==> src/rtl/vdc_pi_servo_if.sv <==
// Signal bundle between the error source / PWM block and the PI servo stage.
// err_valid is a one-cycle strobe with no ready: a strobe arriving while busy=1 is dropped and latches ovr.
interface vdc_pi_servo_if;
  logic               on;
  logic               hold;
  logic signed [15:0] err;
  logic               err_valid;
  logic signed [15:0] kp;
  logic signed [15:0] ki;
  logic signed [31:0] nh_ff;
  logic signed [31:0] NT;
  logic signed [31:0] NH;
  logic               nh_valid;
  logic               sat_hi;
  logic               sat_lo;
  logic               busy;
  logic               ovr;
  logic               vdc_trig;
  logic [2:0]         state_dbg;
  logic signed [47:0] integ_dbg;

  modport master (
    output on, hold, err, err_valid, kp, ki, nh_ff, NT,
    input  NH, nh_valid, sat_hi, sat_lo, busy, ovr, vdc_trig, state_dbg, integ_dbg
  );

  modport slave (
    input  on, hold, err, err_valid, kp, ki, nh_ff, NT,
    output NH, nh_valid, sat_hi, sat_lo, busy, ovr, vdc_trig, state_dbg, integ_dbg
  );
endinterface

==> src/rtl/vdc_pi_servo.sv <==
// PI servo producing the PWM high-count NH in [0, NT] with conditional-integration
// anti-windup, plus the shared period trigger vdc_trig.
module vdc_pi_servo #(
  parameter int unsigned        PS   = 8,
  parameter int unsigned        IS   = 16,
  parameter logic signed [47:0] IMAX = 48'sh3FFF_FFFF_FFFF
) (
  input logic           clk,
  input logic           rst,
  vdc_pi_servo_if.slave bus
);

  typedef enum logic [2:0] {IDLE = 3'd0, MUL = 3'd1, ACC = 3'd2, SUM = 3'd3, CLAMP = 3'd4} state_t;

  localparam logic signed [48:0] IMAX49 = {IMAX[47], IMAX};

  state_t             state_q, state_d;
  logic signed [15:0] err_q, kp_q, ki_q;
  logic signed [31:0] ff_q, p_q, di_q, nh_q;
  logic signed [47:0] integ_q;
  logic signed [49:0] u_q;
  logic               nh_valid_q, sat_hi_q, sat_lo_q, ovr_q, trig_q;
  logic [31:0]        tcnt_q;

  logic signed [48:0] acc_sum;
  logic signed [47:0] acc_sat;
  logic               acc_skip;
  logic signed [31:0] p_sh;
  logic signed [47:0] i_sh;
  logic signed [49:0] sum_u;
  logic signed [49:0] nt50;

  always_ff @(posedge clk or posedge rst) begin
    if (rst) state_q <= IDLE;
    else     state_q <= state_d;
  end

  always_comb begin
    state_d = state_q;
    if (!bus.on) begin
      state_d = IDLE;
    end else begin
      case (state_q)
        IDLE:    if (bus.err_valid) state_d = MUL;
        MUL:     state_d = ACC;
        ACC:     state_d = SUM;
        SUM:     state_d = CLAMP;
        CLAMP:   state_d = IDLE;
        default: state_d = IDLE;
      endcase
    end
  end

  // Integrator step is frozen by hold, or when it would push further into the clamp just hit.
  always_comb begin
    acc_sum  = {integ_q[47], integ_q} + {{17{di_q[31]}}, di_q};
    acc_sat  = acc_sum[47:0];
    if (acc_sum > IMAX49)       acc_sat = IMAX;
    else if (acc_sum < -IMAX49) acc_sat = -IMAX;
    acc_skip = bus.hold || (sat_hi_q && (di_q > 32'sd0)) || (sat_lo_q && (di_q < 32'sd0));
    p_sh     = p_q >>> PS;
    i_sh     = integ_q >>> IS;
    sum_u    = {{18{p_sh[31]}}, p_sh} + {{2{i_sh[47]}}, i_sh} + {{18{ff_q[31]}}, ff_q};
    nt50     = {{18{bus.NT[31]}}, bus.NT};
  end

  always_ff @(posedge clk or posedge rst) begin
    if (rst) begin
      err_q      <= '0;
      kp_q       <= '0;
      ki_q       <= '0;
      ff_q       <= '0;
      p_q        <= '0;
      di_q       <= '0;
      integ_q    <= '0;
      u_q        <= '0;
      nh_q       <= '0;
      nh_valid_q <= 1'b0;
      sat_hi_q   <= 1'b0;
      sat_lo_q   <= 1'b0;
      ovr_q      <= 1'b0;
    end else begin
      nh_valid_q <= 1'b0;
      if (!bus.on) begin
        integ_q  <= '0;
        nh_q     <= '0;
        sat_hi_q <= 1'b0;
        sat_lo_q <= 1'b0;
        ovr_q    <= 1'b0;
      end else begin
        if (bus.err_valid && (state_q != IDLE)) ovr_q <= 1'b1;
        case (state_q)
          IDLE: begin
            if (bus.err_valid) begin
              err_q <= bus.err;
              kp_q  <= bus.kp;
              ki_q  <= bus.ki;
              ff_q  <= bus.nh_ff;
            end
          end
          MUL: begin
            p_q  <= 32'(kp_q) * 32'(err_q);
            di_q <= 32'(ki_q) * 32'(err_q);
          end
          ACC: if (!acc_skip) integ_q <= acc_sat;
          SUM: u_q <= sum_u;
          CLAMP: begin
            nh_valid_q <= 1'b1;
            if (bus.NT <= 32'sd0) begin
              nh_q     <= '0;
              sat_hi_q <= 1'b0;
              sat_lo_q <= 1'b0;
            end else if (u_q < 50'sd0) begin
              nh_q     <= '0;
              sat_hi_q <= 1'b0;
              sat_lo_q <= 1'b1;
            end else if (u_q > nt50) begin
              nh_q     <= bus.NT;
              sat_hi_q <= 1'b1;
              sat_lo_q <= 1'b0;
            end else begin
              nh_q     <= u_q[31:0];
              sat_hi_q <= 1'b0;
              sat_lo_q <= 1'b0;
            end
          end
          default: ;
        endcase
      end
    end
  end

  // Period counter runs regardless of on; the >= compare lets an NT shrink wrap on the next edge.
  always_ff @(posedge clk or posedge rst) begin
    if (rst) begin
      tcnt_q <= '0;
      trig_q <= 1'b0;
    end else if (bus.NT <= 32'sd1) begin
      tcnt_q <= '0;
      trig_q <= 1'b0;
    end else if ($signed(tcnt_q) >= (bus.NT - 32'sd1)) begin
      tcnt_q <= '0;
      trig_q <= 1'b1;
    end else begin
      tcnt_q <= tcnt_q + 32'd1;
      trig_q <= 1'b0;
    end
  end

  assign bus.NH        = nh_q;
  assign bus.nh_valid  = nh_valid_q;
  assign bus.sat_hi    = sat_hi_q;
  assign bus.sat_lo    = sat_lo_q;
  assign bus.busy      = (state_q != IDLE);
  assign bus.ovr       = ovr_q;
  assign bus.vdc_trig  = trig_q;
  assign bus.state_dbg = state_q;
  assign bus.integ_dbg = integ_q;

endmodule

==> src/flat_wrapper.sv <==
// flat-port wrapper written by rule: the top's interface ports become plain ports
module vdc_pi_servo_flat 
#(
  parameter int unsigned        PS   = 8,
  parameter int unsigned        IS   = 16,
  parameter logic signed [47:0] IMAX = 48'sh3FFF_FFFF_FFFF
)
  (clk, rst, bus_on, bus_hold, bus_err, bus_err_valid, bus_kp, bus_ki, bus_nh_ff, bus_NT, bus_NH, bus_nh_valid, bus_sat_hi, bus_sat_lo, bus_busy, bus_ovr, bus_vdc_trig, bus_state_dbg, bus_integ_dbg);
  vdc_pi_servo_if bus_i ();
  input logic clk;
  input logic rst;
  input wire logic [$bits(bus_i.on)-1:0] bus_on;
  input wire logic [$bits(bus_i.hold)-1:0] bus_hold;
  input wire logic [$bits(bus_i.err)-1:0] bus_err;
  input wire logic [$bits(bus_i.err_valid)-1:0] bus_err_valid;
  input wire logic [$bits(bus_i.kp)-1:0] bus_kp;
  input wire logic [$bits(bus_i.ki)-1:0] bus_ki;
  input wire logic [$bits(bus_i.nh_ff)-1:0] bus_nh_ff;
  input wire logic [$bits(bus_i.NT)-1:0] bus_NT;
  output wire logic [$bits(bus_i.NH)-1:0] bus_NH;
  output wire logic [$bits(bus_i.nh_valid)-1:0] bus_nh_valid;
  output wire logic [$bits(bus_i.sat_hi)-1:0] bus_sat_hi;
  output wire logic [$bits(bus_i.sat_lo)-1:0] bus_sat_lo;
  output wire logic [$bits(bus_i.busy)-1:0] bus_busy;
  output wire logic [$bits(bus_i.ovr)-1:0] bus_ovr;
  output wire logic [$bits(bus_i.vdc_trig)-1:0] bus_vdc_trig;
  output wire logic [$bits(bus_i.state_dbg)-1:0] bus_state_dbg;
  output wire logic [$bits(bus_i.integ_dbg)-1:0] bus_integ_dbg;
  assign bus_i.on = bus_on;
  assign bus_i.hold = bus_hold;
  assign bus_i.err = bus_err;
  assign bus_i.err_valid = bus_err_valid;
  assign bus_i.kp = bus_kp;
  assign bus_i.ki = bus_ki;
  assign bus_i.nh_ff = bus_nh_ff;
  assign bus_i.NT = bus_NT;
  assign bus_NH = bus_i.NH;
  assign bus_nh_valid = bus_i.nh_valid;
  assign bus_sat_hi = bus_i.sat_hi;
  assign bus_sat_lo = bus_i.sat_lo;
  assign bus_busy = bus_i.busy;
  assign bus_ovr = bus_i.ovr;
  assign bus_vdc_trig = bus_i.vdc_trig;
  assign bus_state_dbg = bus_i.state_dbg;
  assign bus_integ_dbg = bus_i.integ_dbg;
  vdc_pi_servo #(.PS(PS), .IS(IS), .IMAX(IMAX)) u_core (.clk(clk), .rst(rst), .bus(bus_i));
endmodule
==> config.mk <==
export PLATFORM = ihp-sg13g2
export DESIGN_NAME = vdc_pi_servo_flat
export DESIGN_NICKNAME = d
export VERILOG_FILES = /design/src/rtl/vdc_pi_servo_if.sv /design/src/rtl/vdc_pi_servo.sv /design/src/flat_wrapper.sv
export SDC_FILE = /design/constraint.sdc
export NUM_CORES = 2
export LEC_CHECK = 0
export ABC_CLOCK_PERIOD_IN_PS = 11140
export CAP_MARGIN = 20
export CORE_ASPECT_RATIO = 1.5
export CORE_UTILIZATION = 38
export CTS_BUF_LIST = sg13g2_buf_8
export DETAILED_ROUTE_END_ITERATION = 16
export DONT_BUFFER_PORTS = 1
export PLACE_DENSITY_LB_ADDON = 0.12
export REMOVE_ABC_BUFFERS = 1
export SYNTH_ARGS = -nofsm -noshare
export SYNTH_HDL_FRONTEND = slang
export SYNTH_SLANG_ARGS = --single-unit
==> constraint.sdc <==
create_clock -name clk -period 11.14 [get_ports clk]
set_input_delay 2.228 -clock clk [delete_from_list [all_inputs] [get_ports clk]]
set_output_delay 2.228 -clock clk [all_outputs]
set_load 0.05 [all_outputs]
==> flow_metrics.tcl <==
set metrics [dict create \
    final_cell_mix "1143 x nand2_1, 1024 x xnor2_1, 796 x o21ai_1, 543 x nor2_1, 442 x buf_1" \
    synth_area_leaders "xnor2_1 18%, dfrbpq_1 17%, nand2_1 10%" \
    cp.arrival_ns 7.00 \
    seq_area_frac_synth_pct 17.4 \
    cts_tree "built" \
    start_util_pct 38.2 \
    num_rows 149 \
    synthDistinctLibCells 36 \
    syn_area_um2 81100 \
    tns_ns 0 \
    yosys_warnings 1 \
    grt_antenna_before_repair 1 \
    regArea_um2 14100 \
    clockBufferDepth 3 \
    hold_depth 2 \
    pre_cts_ws_ns 4.04 \
    synth_top_area_share_pct 18.3 \
    drive_gt1_share_pct 1.23 \
    yosysTopAreaCell "xnor2_1" \
    postLayoutCoreUtil_pct 37.2 \
    chipWidth_um 412 \
    postCtsSetupRepairBufs 0 \
    fin_crit_sh_pct 60.8 \
    worstSetupPathType "input pin to flip-flop" \
    crit_slowest_cell "nand4_1" \
    synth_seq_cells 288 \
    rr_worst_depth 34 \
    post-dp-hpwl_um 165000 \
    synthCells 6997 \
    coreArea_um2 212000 \
    status "finished, final reports clean" \
    multiInputGateArea_um2 59000 \
    maxSlewHeadroom_pct 74.8 \
    cap_violations 0 \
    fillers 14300 \
    crit_path_start_kind "input pin" \
    clock_latency_ns 0.36 \
    tap_cells 0 \
    cts_hold_buffers 0 \
    clkTransAtPathRegs_ns 0.03 \
    wl_per_cell_um 28.6 \
    dieArea_um2 248000 \
    finalNetCount 6873 \
    route.detailed.drc 0 \
    ioPinCount 206 \
    first_pass_iters 5 \
    cts.sinks 288 \
    crit_family "simple AND/OR/NAND/NOR gates" \
    path_depth 32 \
    final_max_slew_viol_count 0 \
    layout_min_cycle_time_ns 6.77 \
    cts_made_buffers 48 \
    fmax_ghz 0.148 \
    drv_fanout 0 \
    grt-ovfl-total 0 \
    place.gp.congestion 0.484 \
    drt_iter0_drc 2786 \
    cp.required_ns 11.36 \
    worstPathBufferInverterCount 3 \
    setup_ws_ns 4.37 \
    post_cts.resized_instances 0 \
    hold_violations 0 \
    htree_levels 3 \
    end_kind "flip-flop" \
    drtAntennaViolNets 0 \
    vias 43100 \
    diodes 0 \
    grt_util_all_layers_pct 9.89 \
    avgViaCountPerCell 6.37 \
    grt_max_degree 15 \
    numPortBuffers 0 \
    fin_worst_skew_ns 0.0289 \
    worstPathMaxFanout 8 \
    synth.avg_cell_area_um2 11.6 \
    setup_viol 0 \
    grt_pass1_wl_um 289000 \
    area_delta_synth_final_pct -2.71 \
    rsz0062_at_grt "false" \
    final_common_cell "nand2_1" \
    root_buffer "buf_8" \
    die_y_um 601 \
    wl_um 194000 \
    max_stage_delay_ns 0.49 \
    crit_top_cell "o21ai_1" \
    hp-class "flip-flop to flip-flop" \
    worst_pin_slew_ns 0.632 \
    grt_pass1_vias 40100 \
]
==> final cells by class <==
| class | instances | share of cell area [%] |
|---|---|---|
| Clock buffer | 51 | 1.53 |
| Clock inverter | 6 | 0.0713 |
| Inverter | 240 | 1.66 |
| Multi-Input combinational cell | 5735 | 74.8 |
| Sequential cell | 288 | 17.9 |
| Tie cell | 1 | 0.00920 |
| Timing Repair Buffer | 442 | 4.07 |
==> synth_stat cells, drive strengths merged <==
library cell / instances
nand2: 1157
xnor2: 1024
o21ai: 796
buf: 733
nor2: 545
a21oi: 420
xor2: 330
dfrbpq: 288
inv: 240
and2: 199
or2: 150
nand2b: 148
a22oi: 135
nand3: 130
nor2b: 113
a21o: 109
nor3: 105
mux2: 100
a221oi: 84
nand4: 67
nor4: 38
and3: 32
nand3b: 21
or3: 14
and4: 9
or4: 9
tielo: 1
==> sequential cells by signal (all words and copies together) (netlist names) <==
| register | count |
|---|---|
| u_core.bus.NH | 31 |
| u_core.bus.integ_dbg | 47 |
| u_core.bus.nh_valid | 1 |
| u_core.bus.ovr | 1 |
| u_core.bus.sat_hi | 1 |
| u_core.bus.sat_lo | 1 |
| u_core.bus.state_dbg | 3 |
| u_core.bus.vdc_trig | 1 |
| u_core.di_q | 32 |
| u_core.err_q | 16 |
| u_core.ff_q | 32 |
| u_core.ki_q | 16 |
| u_core.kp_q | 16 |
| u_core.p_q | 24 |
| u_core.tcnt_q | 32 |
| u_core.u_q | 34 |
==> worst reg2reg max path: cells and delay by family, from the launching register on <==
family	cells	stage delay, ns
xor gates and xnor gates	1	0.11
AOI/OAI and AO/OA	21	3.10
buffers and inverters	4	0.86
DFF	1	0.22
and+or+nand+nor	8	1.37
==> metal layers <==
| metal | wire, um | track usage [%] | up-vias |
|---|---|---|---|
| Metal4 | 12000 | 0.613 | 4 |
| Metal5 | 16 | 0 | - |
| Metal3 | 72800 | 13.4 | 1142 |
| Metal1 | - | - | 22500 |
| Metal2 | 109000 | 26.9 | 19500 |
==> per-stage QoR <==
stage               std cells  hold slack, ns  instance area (um2)
floorplan                6264           0.278                74400
global placement         6706           0.304                77600
detailed placement       6706           0.309                77600
CTS                      6763           0.320                78900
global route             6763           0.329                78900
finish                   6763           0.316                78900
==> kinds of logic after synthesis <==
family                 Yosys count  synth area share, %
buffers and inverters          973                 9.83
flip-flops                     288                 17.4
XOR/XNOR                      1354                 24.2
other                            1              0.00895
AND/OR/NAND/NOR               2737                 27.6
multiplexers                   100                 2.24
AO/OA/AOI/OAI                 1544                 18.7
==> worst paths after layout <==
kind / startpoint / endpoint / slack, ns
max reg2reg: u_core.err_q[2] / u_core.p_q[31] / 5.38
max in group asynchronous: rst / u_core.kp_q[15] / 7.72
max: bus_NT[2] / u_core.tcnt_q[7] / 4.37
min reg2reg: u_core.p_q[27] / u_core.p_q[27] / 0.32
min in group asynchronous: rst / u_core.bus.NH[9] / 2.28
min: u_core.p_q[27] / u_core.p_q[27] / 0.32
Power is left out: the tool's default activity adds up to more than one toggle a clock period on the data nets, which glitch-free logic cannot reach.
